### src/rtl/pipelined_adder_if.sv
// Valid/ready operand and result channels of the pipelined adder.
// The producer/consumer side uses master; the adder itself uses slave.
interface pipelined_adder_if #(
    parameter int WIDTH = 32
);
    logic             in_valid;
    logic             in_ready;
    logic [WIDTH-1:0] a;
    logic [WIDTH-1:0] b;
    logic [1:0]       mode;
    logic             cin;
    logic             out_valid;
    logic             out_ready;
    logic [WIDTH-1:0] sum;
    logic             cout;
    logic             ovf;

    modport master (
        output in_valid, a, b, mode, cin, out_ready,
        input  in_ready, out_valid, sum, cout, ovf
    );

    modport slave (
        input  in_valid, a, b, mode, cin, out_ready,
        output in_ready, out_valid, sum, cout, ovf
    );
endinterface

### src/rtl/pipelined_adder.sv
// WIDTH-bit add/subtract split into STAGES carry-chained chunks, one per clock,
// with a single global advance enable giving full backpressure.
module pipelined_adder_chunk #(
    parameter int CHUNK = 8
) (
    input  logic [CHUNK-1:0] x,
    input  logic [CHUNK-1:0] y,
    input  logic             ci,
    output logic [CHUNK-1:0] s,
    output logic             co
);
    assign {co, s} = {1'b0, x} + {1'b0, y} + {{CHUNK{1'b0}}, ci};
endmodule

module pipelined_adder #(
    parameter int WIDTH  = 32,
    parameter int STAGES = 4
) (
    input  logic              clk,
    input  logic              rst_n,
    pipelined_adder_if.slave  bus
);
    localparam int CHUNK = WIDTH / STAGES;

    logic              adv;
    logic [STAGES:0]   vld_pipe;
    logic [WIDTH-1:0]  b_prep;
    logic              c_prep;
    logic [WIDTH-1:0]  sum_q;
    logic              cout_q;
    logic              ovf_q;

    assign adv           = !vld_pipe[STAGES] || bus.out_ready;
    assign bus.in_ready  = adv;
    assign bus.out_valid = vld_pipe[STAGES];
    assign bus.sum       = sum_q;
    assign bus.cout      = cout_q;
    assign bus.ovf       = ovf_q;
    assign vld_pipe[0]   = bus.in_valid;

    always_comb begin
        b_prep = bus.b;
        c_prep = 1'b0;
        case (bus.mode)
            2'b00:   c_prep = 1'b0;
            2'b01:   c_prep = 1'b1;
            2'b10: begin
                b_prep = ~bus.b;
                c_prep = 1'b1;
            end
            default: c_prep = bus.cin;
        endcase
    end

    // Bubbles travel with the data; nothing collapses, so order is preserved.
    always_ff @(posedge clk or negedge rst_n) begin
        if (!rst_n)
            vld_pipe[STAGES:1] <= '0;
        else if (adv)
            vld_pipe[STAGES:1] <= vld_pipe[STAGES-1:0];
    end

    for (genvar k = 0; k < STAGES; k++) begin : g_stage
        localparam int REM = WIDTH - k * CHUNK;  // operand bits not yet added
        localparam int LO  = k * CHUNK;          // sum bits already finished

        // xa/xb shrink by one chunk per stage; the top bit stays the operand sign.
        logic [REM-1:0]      xa;
        logic [REM-1:0]      xb;
        logic [LO:0]         xs;   // {carry in, finished lower sum bits}
        logic [LO+CHUNK:0]   ns;
        logic [CHUNK-1:0]    ps;
        logic                co;

        pipelined_adder_chunk #(.CHUNK(CHUNK)) u_chunk (
            .x  (xa[CHUNK-1:0]),
            .y  (xb[CHUNK-1:0]),
            .ci (xs[LO]),
            .s  (ps),
            .co (co)
        );

        if (k == 0) begin : g_cap
            assign xa = bus.a;
            assign xb = b_prep;
            assign xs = c_prep;
            assign ns = {co, ps};
        end else begin : g_reg
            localparam int PREM = REM + CHUNK;
            always_ff @(posedge clk or negedge rst_n) begin
                if (!rst_n) begin
                    xa <= '0;
                    xb <= '0;
                    xs <= '0;
                end else if (adv && vld_pipe[k-1]) begin
                    xa <= g_stage[k-1].xa[PREM-1:CHUNK];
                    xb <= g_stage[k-1].xb[PREM-1:CHUNK];
                    xs <= g_stage[k-1].ns;
                end
            end
            assign ns = {co, ps, xs[LO-1:0]};
        end

        if (k == STAGES - 1) begin : g_out
            always_ff @(posedge clk or negedge rst_n) begin
                if (!rst_n) begin
                    sum_q  <= '0;
                    cout_q <= 1'b0;
                    ovf_q  <= 1'b0;
                end else if (adv && vld_pipe[k]) begin
                    sum_q  <= ns[WIDTH-1:0];
                    cout_q <= ns[WIDTH];
                    ovf_q  <= (xa[CHUNK-1] == xb[CHUNK-1]) && (ps[CHUNK-1] != xa[CHUNK-1]);
                end
            end
        end
    end
endmodule
### src/flat_wrapper.sv
// flat-port wrapper written by rule: the top's interface ports become plain ports
module pipelined_adder_flat 
#(
    parameter int WIDTH  = 32,
    parameter int STAGES = 4
)
  (clk, rst_n, bus_in_valid, bus_a, bus_b, bus_mode, bus_cin, bus_out_ready, bus_in_ready, bus_out_valid, bus_sum, bus_cout, bus_ovf);
  pipelined_adder_if #(.WIDTH(WIDTH)) bus_i ();
  input  logic clk;
  input  logic rst_n;
  input wire logic [$bits(bus_i.in_valid)-1:0] bus_in_valid;
  input wire logic [$bits(bus_i.a)-1:0] bus_a;
  input wire logic [$bits(bus_i.b)-1:0] bus_b;
  input wire logic [$bits(bus_i.mode)-1:0] bus_mode;
  input wire logic [$bits(bus_i.cin)-1:0] bus_cin;
  input wire logic [$bits(bus_i.out_ready)-1:0] bus_out_ready;
  output wire logic [$bits(bus_i.in_ready)-1:0] bus_in_ready;
  output wire logic [$bits(bus_i.out_valid)-1:0] bus_out_valid;
  output wire logic [$bits(bus_i.sum)-1:0] bus_sum;
  output wire logic [$bits(bus_i.cout)-1:0] bus_cout;
  output wire logic [$bits(bus_i.ovf)-1:0] bus_ovf;
  assign bus_i.in_valid = bus_in_valid;
  assign bus_i.a = bus_a;
  assign bus_i.b = bus_b;
  assign bus_i.mode = bus_mode;
  assign bus_i.cin = bus_cin;
  assign bus_i.out_ready = bus_out_ready;
  assign bus_in_ready = bus_i.in_ready;
  assign bus_out_valid = bus_i.out_valid;
  assign bus_sum = bus_i.sum;
  assign bus_cout = bus_i.cout;
  assign bus_ovf = bus_i.ovf;
  pipelined_adder #(.WIDTH(WIDTH), .STAGES(STAGES)) u_core (.clk(clk), .rst_n(rst_n), .bus(bus_i));
endmodule
### config.mk
export PLATFORM = ihp-sg13g2
export DESIGN_NAME = pipelined_adder_flat
export DESIGN_NICKNAME = d
export VERILOG_FILES = /design/src/rtl/pipelined_adder_if.sv /design/src/rtl/pipelined_adder.sv /design/src/flat_wrapper.sv
export SDC_FILE = /design/constraint.sdc
export NUM_CORES = 1
export LEC_CHECK = 0
export ABC_AREA = 1
export BUFFER_PORTS_ARGS = -buffer_cell sg13g2_buf_1
export CORE_ASPECT_RATIO = 1.25
export CORE_UTILIZATION = 60
export DETAILED_ROUTE_END_ITERATION = 12
export HOLD_SLACK_MARGIN = 0.08
export PLACE_DENSITY = 0.84
export SYNTH_ARGS = -nofsm -noshare
export SYNTH_HDL_FRONTEND = slang
export SYNTH_HIERARCHICAL = 1
export SYNTH_SLANG_ARGS = --single-unit
### constraint.sdc
create_clock -name clk -period 2.5 [get_ports clk]
set_input_delay 0.125 -clock clk [delete_from_list [all_inputs] [get_ports clk]]
set_output_delay 0.125 -clock clk [all_outputs]
set_load 0.01 [all_outputs]
==> key figures, run 1 <==
Status
  • Failing checks: max-fanout violations
  • Status: finished, violations left

Clocking
  • H-tree Lvls: 5
  • Reg clk slew, reported paths: 0.03 ns
  • Root buffer cell: buf_8
  • Clock tree from TritonCTS: done
  • Clk buf depth: 3
  • CTS Buf Count: 49
  • Worst skew pair latency: 0.37 ns
  • Post-CTS Resized: 0
  • Post-CTS Setup Bufs: 0
  • CTS sink count: ~190

STA
  • Max Slew Vio Count: 0
  • Rel. slew slack: 89.5%
  • Slew @ Worst Pin: 0.264 ns
  • Worst Clk Skew: 0.00840 ns
  • Max Freq: 560 MHz
  • RSZ-0062 raised after global routing: false
  • Hold Fails Final Rpt: 0
  • Setup violations, final: 0
  • Fin crit period: 1.79 ns
  • Max-fanout violation count: 1
  • Hold_ws: about 0.095 ns
  • Period utilization: between 70% and 80%
  • Sum Neg Setup Slack: 0 ns

Synthesis
  • Gate Count Post-Synth: 1096
  • Post-Syn Area: 0.0168 mm²
  • Netlist cell types: 26
  • Main area contributors after synthesis: dfrbpq_1 54%, nand2_1 13%, o21ai_1 8.8%, inv_1 5.8%, nand2_2 3.3%
  • Avg Synthesized Cell Area: 15.3 µm²
  • Synth top area share: 53.9%
  • Sequential area share after synthesis: 53.9%
  • Synth area leader: dfrbpq_1
  • YS warnings: 8
  • Post-Synthesis Net Count: 1167
  • Flops & latches, synth: about 190

Routing
  • Routed WL: 26000 µm
  • Routed vias/inst: 5.29
  • Wire length on Metal4: between 600 and 700 µm
  • Pre-antenna DRT Iters: 4
  • Vias after detailed routing: 7177
  • Drt drc: 0
  • Wire per inst: 19.1 µm
  • Routed Metal2 length: approximately 14000 µm
  • Antenna viol nets, final: 0
  • 1st-iter DRT viols: 319
  • Metal3 WL: 11100 µm

Run
  • Max-cap violations: 0

Global routing
  • All-Layer GR Usage: 8.76%
  • Global-route wire length before repair: 42700 µm
  • Total gr overflow: 0
  • Vias in the first global route: about 7.1k
  • Initial antenna violation count: 0
  • Largest net degree at the start of global routing: 17

Final layout
  • Nets: between 1k and 1.5k
  • Area of the multi-input gates: between 0.005 and 0.006 mm²
  • FF/Latch Area: 0.00906 mm²
  • Commonest non-fill, non-tap cell in the layout: nand2_1
  • Design Area, Final: 0.0199 mm²
  • Antenna cell count: 0
  • Most frequent cells in the layout: 296 x nand2_1, 199 x buf_1, 187 x inv_1
  • Non-filler cells, final: 1357
  • Layout area overhead: 18.4%
  • Share of cells above drive strength 1: around a tenth
  • Fillcell total: 1222

Placed design
  • DP Cell Count: 1249
  • Routability congestion estimate: 0.530
  • DP Area: 0.0175 mm²
  • # port buffers: 106
  • Post-DP HPWL: 18700 µm

Power
  • Pwr Total: between 0.01 and 0.015 W
  • Peak supply drop: roughly 0.013 V
  • Cell area power density: 572 mW/mm²
  • Leak pwr: 632 nW

Setup path
  • CP Capture Type: register
  • R2r startpoint: u_core/bus.out_valid$_DFFE_PN0P_
  • Cells on worst reg2reg path: 10
  • Worst Setup SP: u_core/bus.out_valid$_DFFE_PN0P_
  • CP Max Fanout: 8
  • Worst Setup EP: u_core/g_stage[1].xb[0]$_DFFE_PN0P_
  • R2R Path End: u_core/g_stage[1].xb[0]$_DFFE_PN0P_
  • CP startpoint kind: register
  • R2r setup slk: about 0.7 ns
  • Crit path kind: register to register
  • WP data required: approximately 2.8 ns
  • Crit path DAT: 2.03 ns

Die
  • Io pins: 107
  • Well Taps: 0
  • Core area: approximately 0.028 mm²
  • Chip Width: 185 µm
  • Die extent in y: 222 µm
  • DIE AREA: 0.0410 mm²
  • Cell Rows: 49
  • Initial core utilization: 60.8%

Min path
  • Worst hold path class: input pin to asynchronous set/reset pin
cells by family (layout without fill, tap and decap cells):
logic type	Yosys count	in the layout	share of synthesized area (%)
AOI/OAI and AO/OA	176	176	9.53
DFF	185	185	53.9
and+or+nand+nor	461	461	22.5
buffers and inverters	238	499	10.9
xor gates and xnor gates	36	36	3.11
per-stage QoR:
stage | utilization (%) | setup slack, ns
after CTS | 71.9 | 0.739
after global routing | 71.9 | 0.564
after floorplan | - | 1.05
after global placement | 63.3 | 0.809
after detailed placement | 63.3 | 0.711
final | 71.9 | 0.715
worst min path at each step:
stage | startpoint | end | slack (ns) | cells past startpoint
CTS | rst_n | u_core/bus.sum[1]$_DFFE_PN0P_ | 0.08 | 1
floorplan | rst_n | u_core/bus.cout$_DFFE_PN0P_ | 0.22 | 0
detailed placement | u_core/bus.sum[31]$_DFFE_PN0P_ | u_core/bus.sum[31]$_DFFE_PN0P_ | 0.28 | 2
global placement | u_core/bus.sum[31]$_DFFE_PN0P_ | u_core/bus.sum[31]$_DFFE_PN0P_ | 0.28 | 2
finish | rst_n | u_core/bus.sum[1]$_DFFE_PN0P_ | 0.09 | 1
global route | rst_n | u_core/bus.sum[1]$_DFFE_PN0P_ | 0.09 | 1
what timing repair did:
action | 4_1_cts | 5_1_grt
endpoints found under the setup margin | 0 | 0
hold buffers | 52 | 0
endpoints found under the hold margin | 50 | 0
power breakdown:
part           internal, W  switching, W
registers          0.00561      0.000415
logic              0.00104       0.00151
clock network      0.00191      0.000897
layout make-up:
type	instances	area share (%)
Clock buffer	49	7.56
Multi-Input combinational cell	673	29.7
Clock inverter	7	0.192
Timing Repair Buffer	253	11.6
Sequential cell	185	45.6
Inverter	190	5.36
critical path, cell delays in order, from the launching register on:
cell,delay (ns)
dfrbpq_1,0.18
inv_1,0.04
nor2_2,0.06
nor2b_2,0.17
buf_1,0.18
buf_1,0.16
buf_1,0.17
buf_1,0.17
nand3_1,0.10
dlygate4sd3_1,0.41
nand2_1,0.03
state kept, by name, summed over array words and instances (netlist names):
name and cells:
u_core/bus.cout 1, u_core/bus.out_valid 1, u_core/bus.ovf 1, u_core/bus.sum 32
u_core/g_stage.xa 48, u_core/g_stage.xb 48, u_core/g_stage.xs 51, u_core/vld_pipe 3
layer usage:
layer	part of all wire, %	GRT usage, %	vias to the layer above
Metal1	-	-	4015
Metal2	55	22.4	3050
Metal3	43	13.4	112
Metal4	2.5	0.142	0
Metal5	0	0	-
cells in the mapped netlist:
| library cell | number |
|---|---|
| xor2_1 | 16 |
| or2_1 | 4 |
| buf_1 | 3 |
| inv_4 | 4 |
| nand2b_2 | 4 |
| nor2b_2 | 1 |
| inv_2 | 6 |
| nand3_1 | 61 |
| a21oi_1 | 12 |
| dfrbpq_1 | 185 |
| nor2_1 | 5 |
| nor2_2 | 6 |
| nor2b_1 | 16 |
| buf_4 | 18 |
| buf_8 | 11 |
| a21o_1 | 1 |
| nand2b_1 | 1 |
| buf_16 | 2 |
| nand2_2 | 51 |
| nand2_1 | 296 |
| xnor2_1 | 20 |
| and2_1 | 4 |
| or2_2 | 12 |
| o21ai_1 | 163 |
| buf_2 | 14 |
| inv_1 | 180 |
Power figures use the tool's default switching activity.
==> inputs of run 2 (changes only) <==
--- a/config.mk
+++ b/config.mk
@@ -8,10 +8,10 @@
 export ABC_AREA = 1
 export BUFFER_PORTS_ARGS = -buffer_cell sg13g2_buf_1
 export CORE_ASPECT_RATIO = 1.25
-export CORE_UTILIZATION = 60
+export CORE_UTILIZATION = 59
 export DETAILED_ROUTE_END_ITERATION = 12
 export HOLD_SLACK_MARGIN = 0.08
-export PLACE_DENSITY = 0.84
+export PLACE_DENSITY = 0.83
 export SYNTH_ARGS = -nofsm -noshare
 export SYNTH_HDL_FRONTEND = slang
 export SYNTH_HIERARCHICAL = 1
==> constraint.sdc (replaced) <==
create_clock -name clk -period 1.77 [get_ports clk]
set_input_delay 0.0885 -clock clk [delete_from_list [all_inputs] [get_ports clk]]
set_output_delay 0.0885 -clock clk [all_outputs]
set_load 0.01 [all_outputs]
==> key figures, run 2 (synthesized netlist as in run 1, its figures left out) <==
Setup path
  • R2r startpoint: u_core/bus.out_valid$_DFFE_PN0P_
  • CP startpoint kind: register
  • Worst Setup SP: u_core/bus.out_valid$_DFFE_PN0P_
  • CP Max Fanout: 8 (unchanged)
  • Crit path DAT: 1.72 ns (-0.31 ns)
  • WP data required: 2.02 ns (-0.73 ns)
  • Crit path kind: register to register
  • CP Capture Type: register

STA
  • Hold Fails Final Rpt: 0 (unchanged)
  • Max Freq: 683 MHz (+22%)
  • Max-fanout violation count: 1 (unchanged)
  • RSZ-0062 raised after global routing: false
  • Worst Clk Skew: 0.00589 ns (-0.00251 ns)
  • Fin crit period: 1.46 ns (-0.322 ns)
  • Setup violations, final: 0 (unchanged)
  • Sum Neg Setup Slack: 0 ns (unchanged)
  • Rel. slew slack: 89.9% (+0.40 points)
  • Slew @ Worst Pin: 0.254 ns (-0.0101 ns)
  • Period utilization: 82.7% (+11 points)
  • Max Slew Vio Count: 0 (unchanged)

Routing
  • Vias after detailed routing: 7331 (+2.1%)
  • Drt drc: 0 (unchanged)
  • Antenna viol nets, final: 0 (unchanged)
  • Wire per inst: 19.5 µm (+1.9%)
  • 1st-iter DRT viols: 330 (+3.4%)
  • Routed vias/inst: 5.34 (+0.88%)
  • Pre-antenna DRT Iters: 4 (unchanged)
  • Routed WL: 26800 µm (+3.2%)

Power
  • Peak supply drop: 0.0299 V (+130%)
  • Cell area power density: 802 mW/mm² (+40%)
  • Leak pwr: 635 nW (+0.38%)

Clocking
  • H-tree Lvls: 5 (unchanged)
  • Post-CTS Setup Bufs: 0 (unchanged)
  • Hold buffers post-CTS: 57 (+9.6%)
  • CTS sink count: 185 (unchanged)
  • Root buffer cell: buf_8
  • Clock tree from TritonCTS: done
  • Clk buf depth: 3 (unchanged)
  • Post-CTS Resized: 0 (unchanged)
  • Worst skew pair latency: 0.37 ns (about the same)
  • Reg clk slew, reported paths: 0.03 ns (about the same)
  • CTS Buf Count: 49 (unchanged)

Final layout
  • Layout area overhead: 19.5%
  • Non-filler cells, final: 1374 (+1.3%)
  • Share of cells above drive strength 1: 10.1% (+0.17 points)
  • Commonest non-fill, non-tap cell in the layout: nand2_1
  • Nets: 1440 (+1.2%)
  • Largest regs: u_core/g_stage.xs (51), u_core/g_stage.xa (48), u_core/g_stage.xb (48)
  • Most frequent cells in the layout: 296 x nand2_1, 207 x buf_1, 187 x inv_1
  • Final Util: 72.1% (+0.17 points)
  • Design Area, Final: 0.0201 mm² (+0.88%)
  • Max reg flops: 51 (unchanged)
  • Largest Register: u_core/g_stage.xs
  • Antenna cell count: 0 (unchanged)

Die
  • Core area: 0.0278 mm² (+0.64%)
  • Initial core utilization: 60.4% (-0.39 points)
  • DIE AREA: 0.0416 mm² (+1.4%)
  • Well Taps: 0 (unchanged)
  • Die extent in y: 224 µm (+0.71%)
  • Io pins: 107 (unchanged)
  • Chip Width: 186 µm (+0.68%)
  • Cell Rows: 49 (unchanged)

Global routing
  • Grt Metal3 use: 13.7% (+0.30 points)
  • Metal2 Track Usage GR: 21.9% (-0.56 points)
  • Initial antenna violation count: 0 (unchanged)
  • All-Layer GR Usage: 8.80% (+0.042 points)
  • Busiest grt layer: Metal2
  • Largest net degree at the start of global routing: 17 (unchanged)
  • Metal4 Track Usage GR: 0.291% (+0.15 points)
  • Global-route wire length before repair: 44100 µm (+3.4%)
  • Vias in the first global route: 7414 (+4.2%)
  • Total gr overflow: 0 (unchanged)

Placed design
  • # port buffers: 106 (unchanged)
  • Post-DP HPWL: 19600 µm (+4.5%)
  • Routability congestion estimate: 0.524 (-1.1%)
  • DP Area: 0.0176 mm² (+0.54%)
  • DP Cell Count: 1261 (+0.96%)

Min path
  • Worst hold path class: input pin to asynchronous set/reset pin

Status
  • Status: finished, violations left
  • Failing checks: max-fanout violations

Run
  • Max-cap violations: 0 (unchanged)
## run 2: final cells by class
type	instances	area, µm²
Clock buffer	49	1500
Timing Repair Buffer	270	2490
Multi-Input combinational cell	673	5910
Fill cell	1245	7760
Sequential cell	185	9060
Clock inverter	7	38.1
Inverter	190	1070
## run 2: layer usage
layer   vias to the layer above  wire length, µm
Metal1                     4062                -
Metal2                     3128            14400
Metal3                      141            11500
Metal4                        0              893
Metal5                        -                0
## run 2: through the flow
stage | hold slack [ns] | power, W | worst slack (ns)
floorplan | 0.186 | 0.0114 | 0.356
global placement | 0.250 | 0.0119 | 0.282
detailed placement | 0.255 | 0.0121 | 0.229
CTS | 0.0845 | 0.0162 | 0.318
global route | 0.0911 | 0.0170 | 0.167
finish | 0.0803 | 0.0161 | 0.306
## run 2: critical path, stage by stage, from the launching register on
cell and delay [ns]:
dfrbpq_1 0.18, inv_1 0.04, nor2_2 0.07, nor2b_2 0.13, buf_1 0.20, buf_1 0.17, nand3_1 0.10, dlygate4sd3_1 0.41
nand2_1 0.03
## run 2: path summary, 6_finish.rpt
kind / endpoint / slack (ns) / cells past startpoint
hold reg to reg: u_core/bus.sum[8]$_DFFE_PN0P_ / 0.28 / 2
max in group asynchronous: u_core/g_stage[2].xs[3]$_DFFE_PN0P_ / 1.16 / 4
min in group clk: u_core/g_stage[1].xs[1]$_DFFE_PN0P_ / 0.10 / 5
hold / removal: u_core/g_stage[1].xa[13]$_DFFE_PN0P_ / 0.08 / 1
setup reg to reg: u_core/g_stage[1].xb[0]$_DFFE_PN0P_ / 0.31 / 8
setup / recovery: u_core/g_stage[1].xb[0]$_DFFE_PN0P_ / 0.31 / 8
## run 2: report_power, final
| group | internal [W] | switching (W) |
|---|---|---|
| clock | 0.00269 | 0.00126 |
| combinational | 0.00150 | 0.00213 |
| sequential | 0.00793 | 0.000593 |
